$ cat src/rtl/fetch_pkg.sv
// -----------------------------------------------------------------------------
// fetch_pkg
// Shared types and constants for the fetch-stage MDR sequencer.
//   fetch_state_e    : the eight sequencer states
//   INST_W           : width of the external instruction MDR
//   DEFAULT_*        : default address width, PC step and timeout
//   is_mem_pending() : true in the states that drive mem_req
// -----------------------------------------------------------------------------
package fetch_pkg;

    localparam int INST_W          = 68;
    localparam int DEFAULT_ADDR_W  = 32;
    localparam int DEFAULT_PC_STEP = 4;
    localparam int DEFAULT_TIMEOUT = 15;

    typedef enum logic [2:0] {
        ST_IDLE  = 3'd0,
        ST_REQ   = 3'd1,
        ST_WAIT  = 3'd2,
        ST_LOAD  = 3'd3,
        ST_READ  = 3'd4,
        ST_VALID = 3'd5,
        ST_DRAIN = 3'd6,
        ST_FAULT = 3'd7
    } fetch_state_e;

    // The read request is held from issue until the acknowledge arrives.
    function automatic logic is_mem_pending(input fetch_state_e st);
        return (st == ST_REQ) || (st == ST_WAIT);
    endfunction

endpackage

$ cat src/rtl/mdr_fetch_ctrl_if.sv
// -----------------------------------------------------------------------------
// mdr_fetch_ctrl_if
// Bus bundle between the fetch sequencer and its memory / MDR / decode peers.
//   mem_req, mem_addr   : instruction-memory read request and address
//   mem_ack             : memory data valid
//   MDR_wr, MDR_rd      : MDR capture / output-load strobes
//   inst_valid, pc_out  : instruction offered to decode and its PC
//   inst_ready          : decode accepts
// master = the sequencer, slave = the surrounding memory/MDR/decode side.
// -----------------------------------------------------------------------------
interface mdr_fetch_ctrl_if #(
    parameter int ADDR_W = fetch_pkg::DEFAULT_ADDR_W
) ();

    logic              mem_req;
    logic [ADDR_W-1:0] mem_addr;
    logic              mem_ack;
    logic              MDR_wr;
    logic              MDR_rd;
    logic              inst_valid;
    logic              inst_ready;
    logic [ADDR_W-1:0] pc_out;

    modport master (
        output mem_req, mem_addr, MDR_wr, MDR_rd, inst_valid, pc_out,
        input  mem_ack, inst_ready
    );

    modport slave (
        input  mem_req, mem_addr, MDR_wr, MDR_rd, inst_valid, pc_out,
        output mem_ack, inst_ready
    );

endinterface

$ cat src/rtl/fetch_timeout_cnt.sv
// -----------------------------------------------------------------------------
// fetch_timeout_cnt
// 8-bit saturating wait-cycle counter for the memory acknowledge.
//   clk, rst_n : clock, asynchronous active-low reset
//   clr_i      : restart the count at zero
//   inc_i      : one more cycle spent waiting
//   hit_o      : this cycle's increment brings the count to TIMEOUT
// -----------------------------------------------------------------------------
module fetch_timeout_cnt #(
    parameter int TIMEOUT = fetch_pkg::DEFAULT_TIMEOUT
) (
    input  logic clk,
    input  logic rst_n,
    input  logic clr_i,
    input  logic inc_i,
    output logic hit_o
);

    logic [7:0] count_q;

    // Wait-cycle count register; saturates so a long drain never wraps.
    always_ff @(posedge clk or negedge rst_n) begin
        if (!rst_n) begin
            count_q <= 8'd0;
        end else if (clr_i) begin
            count_q <= 8'd0;
        end else if (inc_i && (count_q != 8'hFF)) begin
            count_q <= count_q + 8'd1;
        end else begin
            count_q <= count_q;
        end
    end

    // Expiry on the cycle that completes the TIMEOUT-th wait cycle; the
    // >= keeps expiry reachable if the count already passed TIMEOUT.
    always_comb begin
        if (inc_i && (({1'b0, count_q} + 9'd1) >= 9'(TIMEOUT))) begin
            hit_o = 1'b1;
        end else begin
            hit_o = 1'b0;
        end
    end

endmodule

$ cat src/rtl/mdr_fetch_ctrl.sv
// -----------------------------------------------------------------------------
// mdr_fetch_ctrl
// Fetch-stage sequencer for the 68-bit instruction MDR: reads memory at pc,
// strobes the MDR capture then output-load, offers the instruction to decode
// over valid/ready and advances pc. Supports branch-redirect flush and a
// sticky memory-timeout fault.
//   clk, rst_n  : clock, asynchronous active-low reset
//   enable      : permit new fetches
//   flush       : redirect pulse, flush_pc is the new pc
//   fault       : sticky timeout flag (cleared only by flush)
//   busy        : sequencer not idle
//   bus         : memory / MDR / decode bundle (master side)
// -----------------------------------------------------------------------------
module mdr_fetch_ctrl
    import fetch_pkg::*;
#(
    parameter int                ADDR_W   = DEFAULT_ADDR_W,
    parameter int                PC_STEP  = DEFAULT_PC_STEP,
    parameter logic [ADDR_W-1:0] RESET_PC = {ADDR_W{1'b0}},
    parameter int                TIMEOUT  = DEFAULT_TIMEOUT
) (
    input  logic              clk,
    input  logic              rst_n,
    input  logic              enable,
    input  logic              flush,
    input  logic [ADDR_W-1:0] flush_pc,
    output logic              fault,
    output logic              busy,
    mdr_fetch_ctrl_if.master  bus
);

    fetch_state_e      state_q, state_d;
    logic [ADDR_W-1:0] pc_q, pc_d;
    logic              cnt_clr_s;
    logic              cnt_inc_s;
    logic              cnt_hit_s;
    logic              mem_req_s;
    logic              mdr_wr_s;
    logic              mdr_rd_s;
    logic              inst_valid_s;
    logic              fault_s;
    logic              busy_s;

    fetch_timeout_cnt #(
        .TIMEOUT (TIMEOUT)
    ) u_timeout (
        .clk   (clk),
        .rst_n (rst_n),
        .clr_i (cnt_clr_s),
        .inc_i (cnt_inc_s),
        .hit_o (cnt_hit_s)
    );

    // State register.
    always_ff @(posedge clk or negedge rst_n) begin
        if (!rst_n) begin
            state_q <= ST_IDLE;
        end else begin
            state_q <= state_d;
        end
    end

    // Program counter register.
    always_ff @(posedge clk or negedge rst_n) begin
        if (!rst_n) begin
            pc_q <= RESET_PC;
        end else begin
            pc_q <= pc_d;
        end
    end

    // Next-state, next-pc and timeout-counter control.
    always_comb begin
        state_d   = state_q;
        pc_d      = pc_q;
        cnt_clr_s = 1'b0;
        cnt_inc_s = 1'b0;

        // Issuing a request restarts the wait count.
        if (state_q == ST_REQ) begin
            cnt_clr_s = 1'b1;
        end else begin
            cnt_clr_s = 1'b0;
        end

        // Any cycle spent waiting for an acknowledge counts, draining included.
        if (((state_q == ST_WAIT) || (state_q == ST_DRAIN)) && !bus.mem_ack) begin
            cnt_inc_s = 1'b1;
        end else begin
            cnt_inc_s = 1'b0;
        end

        if (flush) begin
            pc_d = flush_pc;
            // A request still outstanding must be drained so that at most one
            // read is ever in flight; an ack arriving now is simply dropped.
            if ((state_q == ST_WAIT) && !bus.mem_ack) begin
                state_d = ST_DRAIN;
            end else begin
                state_d = ST_IDLE;
            end
        end else begin
            case (state_q)
                ST_IDLE: begin
                    if (enable) begin
                        state_d = ST_REQ;
                    end else begin
                        state_d = ST_IDLE;
                    end
                end
                ST_REQ: begin
                    state_d = ST_WAIT;
                end
                ST_WAIT: begin
                    if (bus.mem_ack) begin
                        state_d = ST_LOAD;
                    end else if (cnt_hit_s) begin
                        state_d = ST_FAULT;
                    end else begin
                        state_d = ST_WAIT;
                    end
                end
                ST_LOAD: begin
                    state_d = ST_READ;
                end
                ST_READ: begin
                    state_d = ST_VALID;
                end
                ST_VALID: begin
                    if (bus.inst_ready) begin
                        pc_d = pc_q + ADDR_W'(PC_STEP);
                        if (enable) begin
                            state_d = ST_REQ;
                        end else begin
                            state_d = ST_IDLE;
                        end
                    end else begin
                        state_d = ST_VALID;
                    end
                end
                ST_DRAIN: begin
                    // Expiry here is silent: the flush already abandoned this read.
                    if (bus.mem_ack || cnt_hit_s) begin
                        state_d = ST_IDLE;
                    end else begin
                        state_d = ST_DRAIN;
                    end
                end
                ST_FAULT: begin
                    state_d = ST_FAULT;
                end
                default: begin
                    state_d = ST_IDLE;
                end
            endcase
        end
    end

    // Output decode: every output is a function of the state and pc registers.
    always_comb begin
        mem_req_s    = is_mem_pending(state_q);
        mdr_wr_s     = (state_q == ST_LOAD);
        mdr_rd_s     = (state_q == ST_READ);
        inst_valid_s = (state_q == ST_VALID);
        fault_s      = (state_q == ST_FAULT);
        busy_s       = (state_q != ST_IDLE);
    end

    assign bus.mem_req    = mem_req_s;
    assign bus.mem_addr   = pc_q;
    assign bus.MDR_wr     = mdr_wr_s;
    assign bus.MDR_rd     = mdr_rd_s;
    assign bus.inst_valid = inst_valid_s;
    assign bus.pc_out     = pc_q;
    assign fault          = fault_s;
    assign busy           = busy_s;

endmodule

$ cat src/flat_wrapper.sv
// flat-port wrapper written by rule: the top's interface ports become plain ports
module mdr_fetch_ctrl_flat import fetch_pkg::*;
#(
    parameter int                ADDR_W   = DEFAULT_ADDR_W,
    parameter int                PC_STEP  = DEFAULT_PC_STEP,
    parameter logic [ADDR_W-1:0] RESET_PC = {ADDR_W{1'b0}},
    parameter int                TIMEOUT  = DEFAULT_TIMEOUT
)
  (clk, rst_n, enable, flush, flush_pc, fault, busy, bus_mem_req, bus_mem_addr, bus_MDR_wr, bus_MDR_rd, bus_inst_valid, bus_pc_out, bus_mem_ack, bus_inst_ready);
  mdr_fetch_ctrl_if #(.ADDR_W(ADDR_W)) bus_i ();
  input  logic clk;
  input  logic rst_n;
  input  logic enable;
  input  logic flush;
  input  logic [ADDR_W-1:0] flush_pc;
  output logic fault;
  output logic busy;
  output wire logic [$bits(bus_i.mem_req)-1:0] bus_mem_req;
  output wire logic [$bits(bus_i.mem_addr)-1:0] bus_mem_addr;
  output wire logic [$bits(bus_i.MDR_wr)-1:0] bus_MDR_wr;
  output wire logic [$bits(bus_i.MDR_rd)-1:0] bus_MDR_rd;
  output wire logic [$bits(bus_i.inst_valid)-1:0] bus_inst_valid;
  output wire logic [$bits(bus_i.pc_out)-1:0] bus_pc_out;
  input wire logic [$bits(bus_i.mem_ack)-1:0] bus_mem_ack;
  input wire logic [$bits(bus_i.inst_ready)-1:0] bus_inst_ready;
  assign bus_mem_req = bus_i.mem_req;
  assign bus_mem_addr = bus_i.mem_addr;
  assign bus_MDR_wr = bus_i.MDR_wr;
  assign bus_MDR_rd = bus_i.MDR_rd;
  assign bus_inst_valid = bus_i.inst_valid;
  assign bus_pc_out = bus_i.pc_out;
  assign bus_i.mem_ack = bus_mem_ack;
  assign bus_i.inst_ready = bus_inst_ready;
  mdr_fetch_ctrl #(.ADDR_W(ADDR_W), .PC_STEP(PC_STEP), .RESET_PC(RESET_PC), .TIMEOUT(TIMEOUT)) u_core (.clk(clk), .rst_n(rst_n), .enable(enable), .flush(flush), .flush_pc(flush_pc), .fault(fault), .busy(busy), .bus(bus_i));
endmodule
$ cat config.mk
export PLATFORM = asap7
export DESIGN_NAME = mdr_fetch_ctrl_flat
export DESIGN_NICKNAME = d
export VERILOG_FILES = /design/src/rtl/fetch_pkg.sv /design/src/rtl/mdr_fetch_ctrl_if.sv /design/src/rtl/fetch_timeout_cnt.sv /design/src/rtl/mdr_fetch_ctrl.sv /design/src/flat_wrapper.sv
export SDC_FILE = /design/constraint.sdc
export NUM_CORES = 1
export LEC_CHECK = 0
export BUFFER_PORTS_ARGS = -buffer_cell BUFx2_ASAP7_75t_R
export CORE_MARGIN = 0.75
export CORE_UTILIZATION = 28
export CORNER = TC
export DETAILED_ROUTE_END_ITERATION = 12
export PLACE_DENSITY = 0.6
export SYNTH_ARGS = -nofsm -noshare
export SYNTH_HDL_FRONTEND = slang
export SYNTH_SLANG_ARGS = --single-unit
export TNS_END_PERCENT = 1
$ cat constraint.sdc
# times in ps, capacitances in fF
create_clock -name clk -period 460 [get_ports clk]
set_input_delay 46 -clock clk [delete_from_list [all_inputs] [get_ports clk]]
set_output_delay 46 -clock clk [all_outputs]
set_load 10 [all_outputs]
$ cat asap7_excerpts/config.mk
# From asap7/config.mk (excerpt)
# A value set with ?= is a default, which the design's own settings replace.
export DONT_USE_CELLS          = *x1p*_ASAP7* *xp*_ASAP7*
export DONT_USE_CELLS          += SDF* ICG*
export IO_PLACER_H             ?= M4
export IO_PLACER_V             ?= M5
export PLACE_DENSITY ?= 0.60
export MIN_ROUTING_LAYER       ?= M2
export MIN_CLK_ROUTING_LAYER   ?= M4
export MAX_ROUTING_LAYER       ?= M7
$ cat asap7_excerpts/tech.lef
# From asap7/lef/asap7_tech_1x_201209.lef (excerpt)
LAYER M2
  TYPE ROUTING ;
  DIRECTION HORIZONTAL ;
  WIDTH 0.018 ;
  PITCH 0.045 0.036 ;
END M2
LAYER M3
  TYPE ROUTING ;
  DIRECTION VERTICAL ;
  PITCH 0.036 ;
  WIDTH 0.018 ;
END M3
LAYER M4
  TYPE ROUTING ;
  DIRECTION HORIZONTAL ;
  PITCH 0.048 ;
  WIDTH 0.024 ;
END M4
LAYER M5
  TYPE ROUTING ;
  DIRECTION VERTICAL ;
  PITCH 0.048 ;
  WIDTH 0.024 ;
END M5
LAYER M6
  TYPE ROUTING ;
  DIRECTION HORIZONTAL ;
  PITCH 0.064 ;
  WIDTH 0.032 ;
END M6
LAYER M7
  TYPE ROUTING ;
  DIRECTION VERTICAL ;
  PITCH 0.064 ;
  WIDTH 0.032 ;
  TYPE ROUTING ;
  DIRECTION VERTICAL ;
END M7
# From asap7/lef/asap7sc7p5t_28_R_1x_220121a.lef (excerpt)
SITE asap7sc7p5t
  CLASS CORE ;
  SIZE 0.054 BY 0.270 ;
END asap7sc7p5t
$ cat asap7_excerpts/setRC.tcl
# From asap7/setRC.tcl (excerpt)
# kohm/um and fF/um, for estimates until the routed wires are extracted.
set_layer_rc -layer M2 -resistance 4.62311E-02 -capacitance 1.84542E-01
set_layer_rc -layer M3 -resistance 3.63251E-02 -capacitance 1.53955E-01
set_layer_rc -layer M4 -resistance 2.03083E-02 -capacitance 1.89434E-01
set_layer_rc -layer M5 -resistance 1.93005E-02 -capacitance 1.71593E-01
set_layer_rc -layer M6 -resistance 1.18619E-02 -capacitance 1.76146E-01
set_layer_rc -layer M7 -resistance 1.25311E-02 -capacitance 1.47030E-01
set_wire_rc -signal -resistance 3.23151E-02 -capacitance 1.73323E-01
set_wire_rc -clock -resistance 5.13971E-02 -capacitance 1.44549E-01
$ cat asap7_excerpts/cells.lib
/* Excerpt of the cell library that the flow read, with its values unchanged. It holds, for a
   selection of cell families, the type with the most total area after synthesis (run 1). It also
   covers part of the worst setup path after synthesis (run 1). Delay tables are given for some arcs
   of that path, cut to the rows and columns near its slews and loads. Of an arc's conditions, only
   those that set its delay on the path are kept. All files have the units and conditions of the
   first. Other cells, attributes and tables are omitted. */
/* asap7/lib/NLDM/asap7sc7p5t_AO_RVT_TT_nldm_211120.lib.gz */
library (asap7sc7p5t_AO_RVT_TT_nldm_211120) {
  delay_model : table_lookup;
  capacitive_load_unit (1,ff);
  leakage_power_unit : "1pW";
  time_unit : "1ps";
  voltage_unit : "1V";
  input_threshold_pct_fall : 50;
  input_threshold_pct_rise : 50;
  nom_temperature : 25;
  nom_voltage : 0.7;
  output_threshold_pct_fall : 50;
  output_threshold_pct_rise : 50;
  slew_lower_threshold_pct_fall : 10;
  slew_lower_threshold_pct_rise : 10;
  slew_upper_threshold_pct_fall : 90;
  slew_upper_threshold_pct_rise : 90;
  operating_conditions (PVT_0P7V_25C) {
    process : 1;
    temperature : 25;
    voltage : 0.7;
  }
  lu_table_template (delay_template_7x7_x1) {
    variable_1 : input_net_transition;
    variable_2 : total_output_net_capacitance;
  }
  cell (AO221x1_ASAP7_75t_R) {
    area : 0.1458;
    pin (Y) {
      direction : output;
      function : "(A1 * A2) + (B1 * B2) + (C)";
      timing () {
        related_pin : "B1";
        timing_sense : positive_unate;
        timing_type : combinational;
        when : "(A1 * !A2 * B2 * !C)";
        cell_fall (delay_template_7x7_x1) {
          index_1 ("20, 40");
          index_2 ("0.72, 1.44");
          values ( \
            "30.8034, 34.3809", \
            "36.5942, 40.2273" \
          );
        }
      }
    }
    pin (A1) {
      direction : input;
      capacitance : 0.47191;
    }
    pin (A2) {
      direction : input;
      capacitance : 0.437606;
    }
    pin (B1) {
      direction : input;
      capacitance : 0.517836;
    }
    pin (B2) {
      direction : input;
      capacitance : 0.484954;
    }
    pin (C) {
      direction : input;
      capacitance : 0.481658;
    }
  }
}
/* asap7/lib/NLDM/asap7sc7p5t_INVBUF_RVT_TT_nldm_220122.lib.gz */
library (asap7sc7p5t_INVBUF_RVT_TT_nldm_211120) {
  lu_table_template (delay_template_7x7_x1) {
    variable_1 : input_net_transition;
    variable_2 : total_output_net_capacitance;
  }
  cell (BUFx2_ASAP7_75t_R) {
    area : 0.0729;
    leakage_power () {
      value : 136.426;
    }
    pin (Y) {
      direction : output;
      function : "A";
    }
    pin (A) {
      direction : input;
      capacitance : 0.534279;
    }
  }
  cell (BUFx3_ASAP7_75t_R) {
    area : 0.08748;
    pin (Y) {
      direction : output;
      function : "A";
      timing () {
        related_pin : "A";
        timing_sense : positive_unate;
        timing_type : combinational;
        cell_fall (delay_template_7x7_x1) {
          index_1 ("10, 20");
          index_2 ("5.76, 11.52, 23.04");
          values ( \
            "24.3236, 30.9962, 43.6936", \
            "27.9728, 34.4761, 47.1618" \
          );
        }
      }
    }
    pin (A) {
      direction : input;
      capacitance : 0.62959;
    }
  }
}
/* asap7/lib/NLDM/asap7sc7p5t_OA_RVT_TT_nldm_211120.lib.gz */
library (asap7sc7p5t_OA_RVT_TT_nldm_211120) {
  lu_table_template (delay_template_7x7_x1) {
    variable_1 : input_net_transition;
    variable_2 : total_output_net_capacitance;
  }
  cell (OAI21x1_ASAP7_75t_R) {
    area : 0.11664;
    pin (Y) {
      direction : output;
      function : "(!A1 * !A2) + (!B)";
      timing () {
        related_pin : "B";
        timing_sense : negative_unate;
        timing_type : combinational;
        when : "(!A1 * A2)";
        cell_rise (delay_template_7x7_x1) {
          index_1 ("10, 20");
          index_2 ("0.72, 1.44");
          values ( \
            "7.60253, 9.22537", \
            "10.0604, 12.2765" \
          );
        }
      }
    }
    pin (A1) {
      direction : input;
      capacitance : 1.1124;
    }
    pin (A2) {
      direction : input;
      capacitance : 0.952497;
    }
    pin (B) {
      direction : input;
      capacitance : 1.25069;
    }
  }
}
/* asap7/lib/NLDM/asap7sc7p5t_SEQ_RVT_TT_nldm_220123.lib */
library (asap7sc7p5t_SEQ_RVT_TT_nldm_220123) {
  lu_table_template (delay_template_7x7) {
    variable_1 : input_net_transition;
    variable_2 : total_output_net_capacitance;
  }
  cell (DFFASRHQNx1_ASAP7_75t_R) {
    area : 0.37908;
    leakage_power () {
      value : 288.555;
    }
    pin (QN) {
      direction : output;
      function : "IQN";
      timing () {
        related_pin : "CLK";
        timing_sense : non_unate;
        timing_type : rising_edge;
        cell_fall (delay_template_7x7) {
          index_1 ("5, 10");
          index_2 ("1.44, 2.88, 5.76, 11.52");
          values ( \
            "58.133, 67.2161, 80.6453, 102.26", \
            "59.8579, 68.9454, 82.3745, 103.994" \
          );
        }
      }
    }
    pin (CLK) {
      direction : input;
      capacitance : 0.462899;
    }
    pin (D) {
      direction : input;
      capacitance : 0.561679;
    }
    pin (RESETN) {
      direction : input;
      capacitance : 0.73979;
    }
    pin (SETN) {
      direction : input;
      capacitance : 1.07945;
    }
    ff (IQN,IQNN) {
      clear : "!SETN";
      clocked_on : "CLK";
      next_state : "!D";
      preset : "!RESETN";
    }
  }
}
/* asap7/lib/NLDM/asap7sc7p5t_SIMPLE_RVT_TT_nldm_211120.lib.gz */
library (asap7sc7p5t_SIMPLE_RVT_TT_nldm_211120) {
  lu_table_template (delay_template_7x7_x1) {
    variable_1 : input_net_transition;
    variable_2 : total_output_net_capacitance;
  }
  cell (OR3x1_ASAP7_75t_R) {
    area : 0.08748;
    leakage_power () {
      value : 98.7865;
    }
    pin (Y) {
      direction : output;
      function : "(A) + (B) + (C)";
    }
    pin (A) {
      direction : input;
      capacitance : 0.591509;
    }
    pin (B) {
      direction : input;
      capacitance : 0.553062;
    }
    pin (C) {
      direction : input;
      capacitance : 0.553348;
    }
  }
  cell (OR4x1_ASAP7_75t_R) {
    area : 0.10206;
    pin (Y) {
      direction : output;
      function : "(A) + (B) + (C) + (D)";
      timing () {
        related_pin : "C";
        timing_sense : positive_unate;
        timing_type : combinational;
        cell_fall (delay_template_7x7_x1) {
          index_1 ("20, 40");
          index_2 ("0.72, 1.44");
          values ( \
            "39.0437, 43.1296", \
            "42.902, 46.9748" \
          );
        }
      }
    }
    pin (A) {
      direction : input;
      capacitance : 0.596175;
    }
    pin (B) {
      direction : input;
      capacitance : 0.551855;
    }
    pin (C) {
      direction : input;
      capacitance : 0.547777;
    }
    pin (D) {
      direction : input;
      capacitance : 0.567232;
    }
  }
  cell (XNOR2x2_ASAP7_75t_R) {
    area : 0.16038;
    leakage_power () {
      value : 236.537;
    }
    pin (Y) {
      direction : output;
      function : "(A * B) + (!A * !B)";
    }
    pin (A) {
      direction : input;
      capacitance : 0.972655;
    }
    pin (B) {
      direction : input;
      capacitance : 0.940348;
    }
  }
}
# Use of the excerpt's cells after synthesis (run 1)
[synth_cell_usage]
columns = ["cell_type", "n", "area_um2"]
rows = [
  ["DFFASRHQNx1", 43, 16.300],
  ["BUFx2", 47, 3.426],
  ["XNOR2x2", 17, 2.726],
  ["OR3x1", 31, 2.712],
  ["OR4x1", 17, 1.735],
  ["OAI21x1", 12, 1.400],
  ["AO221x1", 3, 0.437],
  ["BUFx3", 1, 0.087],
  ["other types (19)", 168, 14.565],
  ["all cells", 339, 43.390],
]

# Worst setup path after synthesis (run 1), arc by arc
# No wires, ideal clock.
[synth_path_start]
path_kind = "flip-flop to flip-flop"
launch_clock_arrival_ps = 0.0
[synth_arcs]
columns = ["cell_type", "pins", "edges", "in_slew_ps", "load_cap_fF", "arc_delay_ps"]
rows = [
  ["DFFASRHQNx1", "CLK->QN", "rise->fall", 0.0, 4.53, 73.2],
  ["OR4x1", "D->Y", "fall->fall", 48.6, 1.57, 48.7],
  ["OR4x1", "C->Y", "fall->fall", 20.5, 1.14, 41.5],
  ["BUFx3", "A->Y", "fall->fall", 17.3, 6.34, 27.6],
  ["OR5x1", "E->Y", "fall->fall", 18.8, 1.55, 53.3],
  ["AO221x1", "B1->Y", "fall->fall", 22.4, 1.25, 34.1],
  ["OAI21x1", "B->Y", "fall->rise", 16.0, 0.56, 8.6],
]
[synth_capture]
t_arrival_ps = 287.0
required_time_ps = 431.6
path_slack_ps = 144.6

==> results summary, run 1 <==
The run finished with clean final reports. The worst pin sits at a relative slew slack of 0.368. The number of global-route vias before repair is 3,300.

Gates resized during post-CTS repair numbered 0. The final hold violation count came out at 0. In the synthesized netlist, the number of instances is 339.

The worst setup path is of the reg -> reg kind. The overall die width is 13.9 µm. The buffer depth of the longest clock path is 2. The total CTS buffers is 5. The final routed wirelength across all metal layers came out at 977 µm. The final design utilization came out at 0.353. The number of warnings printed during yosys synthesis came out at 1. The hold-fix buffer count after cts is 0. After synthesis the cells add up to 43.4 µm².

The detailed-route via count is 3,388. The final critical path time including I/O delays and setup is 381 ps. The length of the first detailed-routing pass in iterations came out at 4. The count of standard-cell rows came out at 45. The floorplan die height came out at 13.9 µm. The total setup buffers inserted after CTS is 0.

The proportion of layout cells with a drive suffix above 1 came out at 0.409. The pin count of the biggest net entering global routing came out at 44. After global routing, the most crowded layer is M2.

For the pin with the worst max-slew slack, the measured transition is 202 ps. The detailed placement HPWL came out at 759 µm. The max-capacitance violation count is 0. STA classifies the critical path startpoint as a flop. The highest fanout seen on the critical path is 15. Yosys instantiated no cell more often than BUFx2_ASAP7_75t_R.

The final layout net count came out at 487. The commonest register cell after synthesis is DFFASRHQNx1_ASAP7_75t_R. The pre-CTS worst setup slack is 87.3 ps. Using the TritonRoute via totals, the vias-per-cell ratio works out to 6.27. The data arrival time of the critical path is 422 ps.

The number of setup violations in the final report came out at 0. The fmax is 2.63 GHz. The number of buffers added on ports is 107. Synthesis instantiated 27 different standard cells from the library. In the final timing run, aggregate negative setup slack is 0 ps.

The mean routed wirelength per cell came out at 1.81 µm. The area share of the leading cell type in the synthesized netlist is 0.376. The placed instances occupy a cell area of 52.3 µm². Clock-pin slew was measured on the worst setup and hold paths at 26 ps. The area of all placed cells without fillers came out at 53.2 µm².

The layout overhead on the synthesized area is 22.6%. The routing usage on M3 is 0.117. The first routing iteration left 69 violations. For this configuration, the core starts out at a cell density of 0.288.

The count of H-tree levels built during CTS came out at 2. After layout, the worst setup slack is 79.4 ps. The share of the Yosys chip area taken by registers is 0.376. The insertion delay of the later-clocked pin in the worst-skew pair is 58 ps.

The core region is 151 µm². The TritonCTS clock tree is built. Summed over all instances, the cell type with the most area after synthesis is DFFASRHQNx1_ASAP7_75t_R.

After synthesis, the most frequently instantiated cells are BUFx2_ASAP7_75t_R, INVx1_ASAP7_75t_R, DFFASRHQNx1_ASAP7_75t_R. The critical path capture point type is a flop. The leakage power came out at 35.2 nW.

The async set-or-reset flop fraction in the synthesized netlist is 1.00. The ratio of total power to cell area is 7530 mW/mm². Final hold analysis gives a worst-case slack of 3.15 ps. For the final database, setup skew stands at 3.58 ps. After detailed routing, the number of remaining DRC violations is 0. The final clock period utilization by the worst path is 0.827. A synthesized cell averages 0.128 µm². The global-route M4 utilization is 0.0203.

For this design the top-level I/O count stands at 108. The path type of the worst min-delay path is in -> reg. The full die area came out at 195 µm².

The global routing usage summed across all routing layers is 0.0619. By area the synthesized netlist is led by DFFASRHQNx1_ASAP7_75t_R, BUFx2_ASAP7_75t_R, XNOR2x2_ASAP7_75t_R. The routability congestion estimate came out at 0.549.

The M2 capacity usage during global routing came out at 0.143. The wire length of the first global-routing pass came out at 1550 µm. The final global-route overflow total came out at 0. Setup repair after global routing left no endpoint under its margin.

The data required time of the worst path is 502 ps. The clock net sink count came out at 43. The buffer cell driving the clock tree root is BUFx4_ASAP7_75t_R. The number of max-slew violations in the final report is 0. The antenna diode count came out at 0. The worst-case IR drop observed on VDD is 1.50 mV.

The number of routed nets with antenna violations is 0. The flip-flop and latch count after synthesis is 43.
==> final timing paths <==
check	from	end	slack [ps]	depth (start not counted)
max reg2reg	u_core.state_q[1]$_DFF_PN0_	u_core.bus.mem_addr[14]$_DFFE_PN0P_	79	6
max in group asynchronous	rst_n	u_core.bus.mem_addr[15]$_DFFE_PN0P_	395	1
min in group asynchronous	rst_n	u_core.bus.mem_addr[1]$_DFFE_PN0P_	18	1
min reg2reg	u_core.bus.mem_addr[0]$_DFFE_PN0P_	u_core.bus.mem_addr[0]$_DFFE_PN0P_	73	2
min	flush_pc[18]	u_core.bus.mem_addr[18]$_DFFE_PN0P_	3	3
max	u_core.state_q[1]$_DFF_PN0_	u_core.bus.mem_addr[14]$_DFFE_PN0P_	79	6
==> layer usage <==
metal | vias up | wire length (µm)
M5 | 0 | 46
M1 | 1293 | -
M3 | 201 | 445
M6 | 0 | 0
M4 | 65 | 81
M7 | - | 0
M2 | 1829 | 404
==> registers in the layout, summed over array words and instances, names as in the netlist <==
| name | cells |
|---|---|
| u_core.bus.mem_addr | 32 |
| u_core.u_timeout.count_q | 8 |
| u_core.state_q | 3 |
==> worst max-delay path, stage by stage (launching register included) <==
cell and delay [ps]:
DFFASRHQNx1_ASAP7_75t_R 93, INVx1_ASAP7_75t_R 40, OR4x1_ASAP7_75t_R 78, BUFx3_ASAP7_75t_R 49, OR5x1_ASAP7_75t_R 52, XNOR2x2_ASAP7_75t_R 30, AO21x1_ASAP7_75t_R 18
==> cell families (layout without fill, tap and decap cells) <==
logic type,after synthesis,after routing,synth area share
compound gates,60,60,0.156
other cells,1,43,0.00101
xor+xnor,20,20,0.0743
simple gates,122,122,0.264
buf+inv,93,162,0.129
flops,43,43,0.376
==> cells in the final DEF, fill, tap and decap left out, drive strengths merged, types with 5 or more instances in the layout <==
| cell type | instances |
|---|---|
| AND2 | 26 |
| AND3 | 12 |
| AO21 | 28 |
| AO31 | 5 |
| BUF | 117 |
| DFFASRHQN | 43 |
| INV | 45 |
| NAND2 | 6 |
| NOR2 | 7 |
| OA21 | 6 |
| OAI21 | 12 |
| OR2 | 7 |
| OR3 | 31 |
| OR4 | 17 |
| OR5 | 10 |
| TIEHI | 43 |
| XNOR2 | 18 |
==> report_power, final <==
part | switching [W] | total [W] | internal, W
registers | 0.0000241 | 0.000125 | 0.000101
logic | 0.000136 | 0.000200 | 0.0000645
clock network | 0.0000379 | 0.0000749 | 0.0000370
total | 0.000198 | 0.000401 | 0.000203
==> cell type report <==
| class | count | area (µm²) |
|---|---|---|
| clock inverter | 1 | 0.0729 |
| inverter | 44 | 1.92 |
| tie | 43 | 1.88 |
| timing repair buffer | 110 | 8.06 |
| multi-input combinational | 202 | 21.5 |
| tap | 90 | 2.62 |
| fill | 763 | 97.7 |
| clock buffer | 7 | 0.889 |
| sequential | 43 | 16.3 |
==> through the flow <==
stage | total power (W) | cells
global route | 0.000414 | 540
global placement | 0.000328 | 532
detailed placement | 0.000329 | 532
finish | 0.000401 | 540
CTS | 0.000403 | 540
floorplan | 0.000298 | 381
Power figures use the tool's default switching activity.
==> run 2: changes to the inputs <==
--- a/config.mk
+++ b/config.mk
@@ -5,6 +5,7 @@
 export SDC_FILE = /design/constraint.sdc
 export NUM_CORES = 1
 export LEC_CHECK = 0
+export ABC_AREA = 1
 export BUFFER_PORTS_ARGS = -buffer_cell BUFx2_ASAP7_75t_R
 export CORE_MARGIN = 0.75
 export CORE_UTILIZATION = 28
==> constraint.sdc (replaced) <==
# times in ps, capacitances in fF
create_clock -name clk -period 380 [get_ports clk]
set_input_delay 38 -clock clk [delete_from_list [all_inputs] [get_ports clk]]
set_output_delay 38 -clock clk [all_outputs]
set_load 10 [all_outputs]
==> run 2 against run 1 <==
Effect of this change:
- die area increased by 4.8%
- worst hold slack improved by 1.2 ps
- sequential share of layout area decreased by 2.0 points
==> results summary, run 2 <==
The run finished with clean final reports. The final critical path time including I/O delays and setup is 339 ps. The peak supply drop came out at 1.86 mV.

The floorplan step set the die width to 14.3 µm. The final routed wirelength across all metal layers came out at 1060 µm. The final hold violation count is 0. The hold-fix buffer count after cts came out at 13. CTS built an H-tree with a depth of 2. The tightest min-delay check is of the in -> reg type.

The detailed placement HPWL came out at 823 µm. The area of the mapped netlist came out at 45.7 µm². The starting density of the core came out at 0.283. Setup repair after global routing left no endpoint under its margin. The clock net sink count came out at 43.

The library cell used most frequently in the layout, excluding fill and tap cells, is BUFx2_ASAP7_75t_R. The class of the most critical setup path is reg -> out. By instance count, the leading cell after synthesis is INVx1_ASAP7_75t_R. The routed wire length on M3 came out at 506 µm.

The worst setup path is captured at an output pin. The synthesized instance count came out at 367. Measured on the finished design, the core utilization comes to 0.352.

The tightest slew margin relative to the limit came out at 0.376. TritonCTS built the clock tree. The routability congestion estimate came out at 0.555. The data arrival time of the critical path is 301 ps. The mean routed wirelength per cell is 1.78 µm. The iteration-0 DRC count of the detailed router is 43. The antenna diode count is 0. The critical path's largest stage delay is 83 ps.

Once the clock tree was built, the resizer swapped 0 gates to a different size. The final layout net count is 538. Counting instances in the post-synthesis netlist gives the leading cell types as INVx1_ASAP7_75t_R, DFFASRHQNx1_ASAP7_75t_R, NOR2x1_ASAP7_75t_R.

The floorplan die height is 14.3 µm. The number of warnings printed during yosys synthesis came out at 1. The DRC violation count after routing came out at 0.

The worst setup path is launched from a flop. Timing would allow up to 2.95 GHz. Among all flip-flop cells after synthesis, the most frequent one is DFFASRHQNx1_ASAP7_75t_R.

The mean area per synthesized cell came out at 0.125 µm². The flip-flop count of the largest register after layout came out at 32. Once detail routing completed, the nets flagged for antenna violations numbered 0.

The buffer depth of the longest clock path is 2. The total CTS buffers is 5. Wire segments on M4 add up to 95 µm in the final route. The global routing usage summed across all routing layers came out at 0.0637. Among cell families on the critical path, the largest total delay comes from buffers and inverters. The first global-routing pass estimated 1680 µm of wire. The worst clock skew came out at 4.36 ps. The leakage power came out at 38.1 nW. Walking the worst path, the cells encountered are INVx3 -> AND3x1 -> INVx1 -> NAND2x1 -> BUFx2. Relative to the synthesized area, the layout overhead comes to 24.6%.

For the worst-skew pair, the clock arrives at the later sink with an insertion delay of 58 ps. The completed layout was analyzed and its total power is 0.000514 W. The via density per instance came out at 5.96. The count of buffers added on input and output ports is 107.

The async set-or-reset flop fraction in the synthesized netlist is 1.00. The proportion of layout cells with a drive suffix above 1 is 0.370. The number of global-route vias before repair is 3,480.

After synthesis the netlist holds a flip-flop and latch count of 43. Of the available clock period, the critical path in the final layout requires 0.892. The total area inside the core boundary comes to 162 µm².

The count of standard-cell rows is 47. The highest fanout seen on the critical path came out at 7. After clock tree synthesis, the setup repair step added 0 buffers. Across the run, the number of max-cap violations was 0. The pin count of the biggest net entering global routing is 44. The data required time of the worst path is 342 ps. The die covers 204 µm². The slew of the pin with the lowest slew margin is 200 ps. Setup violations remaining at the end of the flow were counted as 0. The boundary pin count came out at 108. The number of max-slew violations in the final report came out at 0.

The ratio of total power to cell area is 9030 mW/mm². The area share of the leading cell type in the synthesized netlist is 0.357. On the critical path, the stage with the largest delay is an instance of DFFASRHQNx1_ASAP7_75t_R. For this block, wires on M2 add up to 420 µm. The tree is rooted in a BUFx4_ASAP7_75t_R.

The largest total area in the synthesized netlist belongs to DFFASRHQNx1_ASAP7_75t_R. By area the synthesized netlist is led by DFFASRHQNx1_ASAP7_75t_R, NOR2x1_ASAP7_75t_R, NAND2x1_ASAP7_75t_R. The routed layout has 3,543 vias. The sequential share of the synthesized area is 0.357.

The number of different library cells used by synthesis comes to 33. The final global-route overflow total came out at 0. The buffers plus inverters on the worst setup path is 3. The clock slew at the register clock pins of the worst setup and hold paths is 23 ps. In the layout the commonest cells are BUFx2_ASAP7_75t_R, INVx1_ASAP7_75t_R, DFFASRHQNx1_ASAP7_75t_R, TIEHIx1_ASAP7_75t_R, NOR2x1_ASAP7_75t_R. For the final routed database, the setup TNS stands at 0 ps.

The length of the first detailed-routing pass in iterations came out at 2. The fill cell instance count of the final layout is 820.
[run 2: cell types whose count changed after synthesis, sizes merged, moves of 9 or more]
cell	delta
AOI21	+9
NOR2	+34
OR3	-25
XNOR2	-17
AO22	+14
NAND2	+31
OR4	-15
OR5	-10
INV	+13
AND2	-12
[run 2: cells by family after synthesis]
family	share of synthesized area
and+or+nand+nor	0.250
DFF	0.357
other	0.000957
xor gates and xnor gates	0.0316
buffers and inverters	0.126
AOI/OAI and AO/OA	0.234
[run 2: report_power, final]
group	total, W	leakage, nW	internal, W	switching (W)
combinational	0.000291	30.2	0.0000861	0.000204
clock	0.0000722	0.742	0.0000277	0.0000445
sequential	0.000151	7.18	0.000127	0.0000244
total	0.000514	38.1	0.000241	0.000273
[run 2: per-layer routing]
metal | up-vias | part of all wire | GRT usage
M1 | 1376 | - | -
M2 | 1905 | 0.40 | 0.144
M3 | 208 | 0.48 | 0.124
M4 | 54 | 0.090 | 0.0240
M5 | 0 | 0.035 | 0.0179
M6 | 0 | 0 | 0
M7 | - | 0 | 0
[run 2: per-stage QoR]
stage | setup WS, ps | instances | instance area (µm²) | hold slack, ps
after floorplan | 93.7 | 409 | 47.5 | 16.8
after global placement | 80.5 | 572 | 55.2 | 62.2
after detailed placement | 74.4 | 572 | 55.2 | 62.3
after CTS | 41.0 | 592 | 56.8 | 0.433
after global routing | 31.0 | 594 | 56.9 | 4.30
final | 41.0 | 594 | 56.9 | 4.36
[run 2: worst register-to-register path, stage by stage (launching register included)]
cell,delay (ps)
DFFASRHQNx1_ASAP7_75t_R,83
NOR2x2_ASAP7_75t_R,33
NAND3x2_ASAP7_75t_R,29
NOR2x2_ASAP7_75t_R,28
NAND2x1_ASAP7_75t_R,28
NOR2x1_ASAP7_75t_R,31
XOR2x2_ASAP7_75t_R,42
AO21x2_ASAP7_75t_R,20
[run 2: worst paths after layout]
check	to	depth (start not counted)	startpoint	slack, ps
hold / removal	u_core.state_q[0]$_DFF_PN0_	3	enable	4
max in group asynchronous	u_core.state_q[2]$_DFF_PN0_	1	rst_n	322
setup / recovery	bus_mem_req	5	u_core.state_q[0]$_DFF_PN0_	41
hold reg to reg	u_core.u_timeout.count_q[2]$_DFFE_PN0P_	1	u_core.u_timeout.count_q[2]$_DFFE_PN0P_	65
min in group asynchronous	u_core.bus.mem_addr[0]$_DFFE_PN0P_	1	rst_n	14
setup reg to reg	u_core.bus.mem_addr[19]$_DFFE_PN0P_	7	u_core.bus.mem_addr[2]$_DFFE_PN0P_	70
[run 2: area by class of cell]
type | instances | area, µm² | share of cell area
multi-input combinational | 225 | 23.6 | 0.415
sequential | 43 | 16.3 | 0.286
timing repair buffer | 125 | 9.16 | 0.161
tap | 94 | 2.74 | 0.0481
inverter | 57 | 2.60 | 0.0456
tie | 43 | 1.88 | 0.0330
clock buffer | 6 | 0.583 | 0.0102
clock inverter | 1 | 0.0729 | 0.00128
==> run 3: changes to the inputs <==
--- a/config.mk
+++ b/config.mk
@@ -8,10 +8,10 @@
 export ABC_AREA = 1
 export BUFFER_PORTS_ARGS = -buffer_cell BUFx2_ASAP7_75t_R
 export CORE_MARGIN = 0.75
-export CORE_UTILIZATION = 28
+export CORE_UTILIZATION = 53
 export CORNER = TC
 export DETAILED_ROUTE_END_ITERATION = 12
-export PLACE_DENSITY = 0.6
+export PLACE_DENSITY = 0.92
 export SYNTH_ARGS = -nofsm -noshare
 export SYNTH_HDL_FRONTEND = slang
 export SYNTH_SLANG_ARGS = --single-unit
==> run 3 against run 2 <==
Effect of this change:
- count of clock-buffer cells in the layout is 1 higher
- sequential share of layout area increased by 0.31 points
- sequential power about the same
- cell count is 4.2% lower
- wire length down 9.5%
- critical path type unchanged
- largest cell class unchanged
- largest power group unchanged
==> results summary, run 3 (same netlist as run 2, synthesis figures left out) <==
The clock share of power is 0.153. The M2 routed wirelength after detailed routing is 300 µm. The worst register-to-register path has a setup slack of 69 ps.

For this run, the post-layout net count is 538. The share of total power dissipated in sequential elements is 0.291. The critical path is of the reg -> out type.

In this run, the number of DRC markers left after iteration 0 of detailed routing was 77. Together, buffers and inverters on the worst path number 3. The leakage power is 38.3 nW. Of the total power, the share spent switching nets is 0.525. The total CTS buffers came out at 5.

The number of max-slew violations in the final report was 0. The critical path capture point type is an output pin. The slew of the pin with the lowest slew margin is 201 ps. Summed over all nets, the switching power comes to 0.000273 W. The final critical path time including I/O delays and setup came out at 340 ps. The number of setup violations in the final report came out at 0. The detailed placement HPWL is 739 µm. For this run, the number of standard cells in the final layout without fillers is 569. The kind of cell adding the most delay to the critical path is buffers and inverters. The insertion delay of the later-clocked pin in the worst-skew pair came out at 56 ps. Across the VDD grid, the largest voltage drop is 2.45 mV. The count of standard-cell rows is 34.

The cell depth of the worst flop-to-flop path is 7. The number of global-route vias before repair came out at 3,515. The overall die width came out at 10.8 µm. The tightest slew margin relative to the limit is 0.373. Timing would allow up to 2.94 GHz. The final global-route overflow total came out at 0. The count of instances resized after the clock tree is built came out at 0. Of all nets on the critical path, the largest fanout is 7. The first TritonRoute pass finished after 3 iterations. The detailed router used layers up to and including M5. The number of routed nets with antenna violations is 0. In this run the vertical extent of the chip is 10.8 µm. The internal power of the cells totals 0.000247 W. The routed wire length on M3 is 496 µm. Walking the worst path, the cells encountered are INVx3 -> AND3x1 -> INVx1 -> NAND2x1 -> BUFx2. The final clock period utilization by the worst path came out at 0.894.

In the layout the commonest cells are BUFx2_ASAP7_75t_R, INVx1_ASAP7_75t_R, DFFASRHQNx1_ASAP7_75t_R, TIEHIx1_ASAP7_75t_R, NOR2x1_ASAP7_75t_R. The slowest stage of the critical path is the DFFASRHQNx1_ASAP7_75t_R cell. The detailed-route via count came out at 3,585. Setup repair after global routing left no endpoint under its margin. The share of total power in combinational logic came out at 0.556.

The final routed wirelength across all metal layers is 957 µm. The clock slew at the register clock pins of the worst setup and hold paths came out at 38 ps. The antenna diode count came out at 0. The global routing usage summed across all routing layers came out at 0.103. For this run, design rule violations remaining after detail routing come to 0.

The sum of negative setup slack is 0 ps. For hold timing, the worst endpoint is u_core.state_q[1]$_DFF_PN0_. The count of H-tree levels built during CTS is 2. The layout overhead on the synthesized area is 23.2%. STA classifies the critical path startpoint as a flop.

The data required time of the worst path is 342 ps. The worst hold path was traced through 3 stages. 108 I/O pins were placed. In this run the worst hold path is classified as in -> reg. Clock tree synthesis selected as its root buffer the cell BUFx2_ASAP7_75t_R. The ratio of total power to cell area is 9230 mW/mm². TritonCTS built the clock tree. The starting density of the core is 0.539.

Of the cells placed in the final design, the portion with a size suffix greater than 1 is 0.371. The pin count of the biggest net entering global routing came out at 44. The M4 routed wirelength is 124 µm. The endpoint identified for the worst register-to-register timing path is u_core.bus.mem_addr[25]$_DFFE_PN0P_.

In this run the most critical hold path is launched from bus_mem_ack. The full die area is 116 µm². The placeable core region came out at 84.8 µm².

The flip-flop count of the largest register after layout is 32. The critical path's largest stage delay came out at 88 ps. The final hold violation count is 0. The data arrival time of the critical path came out at 302 ps. The library cell used most frequently in the layout, excluding fill and tap cells, is BUFx2_ASAP7_75t_R. The clock net sink count came out at 43.

The mean routed wirelength per cell came out at 1.68 µm. The total setup buffers inserted after CTS came out at 0. The routability congestion estimate came out at 0.549. The worst clock skew came out at 6.40 ps.

In this run the critical register-to-register path is launched from u_core.state_q[0]$_DFF_PN0_. The first global-routing pass estimated 1540 µm of wire. The number of placed instances, taps included is 545.

The buffer depth of the longest clock path came out at 2. The max-capacitance violation count came out at 0. The flow ran to the end, and the final reports show no timing, DRC or antenna violations. In this run the tool buffered the top-level ports with 107 buffer cells. The via density per instance came out at 6.30.
[run 3: cell count changes in the layout (fill, tap and decap cells not counted), sizes merged]
cell,delta
BUF,+1
[run 3: metal layers]
metal	global-route usage	up-vias
M1	-	1377
M2	0.208	1889
M3	0.231	253
M4	0.0371	66
M5	0.0245	0
M6	0	0
M7	0	-
[run 3: worst max-delay path by stage]
stage                                                  start                                  end  slack [ps]  cells past startpoint
after floorplan           u_core.bus.mem_addr[2]$_DFFE_PN0P_  u_core.bus.mem_addr[19]$_DFFE_PN0P_          94                      7
after global placement    u_core.bus.mem_addr[2]$_DFFE_PN0P_  u_core.bus.mem_addr[19]$_DFFE_PN0P_          75                      7
after detailed placement         u_core.state_q[0]$_DFF_PN0_  u_core.bus.mem_addr[20]$_DFFE_PN0P_          74                      7
after CTS                        u_core.state_q[0]$_DFF_PN0_                          bus_mem_req          41                      5
after global routing             u_core.state_q[0]$_DFF_PN0_                          bus_mem_req          25                      5
final                            u_core.state_q[0]$_DFF_PN0_                          bus_mem_req          40                      5
[run 3: final cells by class]
cell class	count	area, µm²
Clock inverter	1	0.0729
Inverter	57	2.60
Multi-Input combinational cell	225	23.6
Clock buffer	7	0.744
Fill cell	465	28.4
Tie cell	43	1.88
Sequential cell	43	16.3
Timing Repair Buffer	125	9.14
Tap cell	68	1.98
[run 3: worst reg2reg max path: cells and delay by family (launching register included)]
family / cells / stage delay [ps]
AOI/OAI and AO/OA: 2 / 70
buffers and inverters: 2 / 57
DFF: 1 / 88
and+or+nand+nor: 3 / 99
[run 3: through the flow]
| stage | hold WS [ps] | cell area, µm² | power [W] | utilization | setup WS [ps] |
|---|---|---|---|---|---|
| 6_report | 5.26 | 56.3 | 0.000520 | 0.664 | 40.3 |
| 3_5_place_dp | 61.2 | 54.3 | 0.000441 | 0.641 | 74.1 |
| 4_1_cts | 0.627 | 56.2 | 0.000521 | 0.664 | 40.9 |
| 5_1_grt | 3.00 | 56.3 | 0.000536 | 0.664 | 24.6 |
| 2_1_floorplan | 16.8 | 47.5 | 0.000398 | - | 93.7 |
| 3_3_place_gp | 60.8 | 54.3 | 0.000438 | 0.641 | 75.1 |
[run 3: power groups by stage]
stage / Clock [W] / Combinational, W / Sequential (W)
2_1_floorplan: 0 / 0.000246 / 0.000152
3_3_place_gp: 0 / 0.000284 / 0.000154
3_5_place_dp: 0 / 0.000286 / 0.000155
4_1_cts: 0.0000796 / 0.000290 / 0.000151
5_1_grt: 0.0000839 / 0.000300 / 0.000153
6_report: 0.0000794 / 0.000289 / 0.000151
[run 3: repair_timing]
item | in CTS | in global routing
setup endpoints to repair | 0 | 0
hold buffers | 15 | 1
endpoints found under the hold margin | 15 | 1
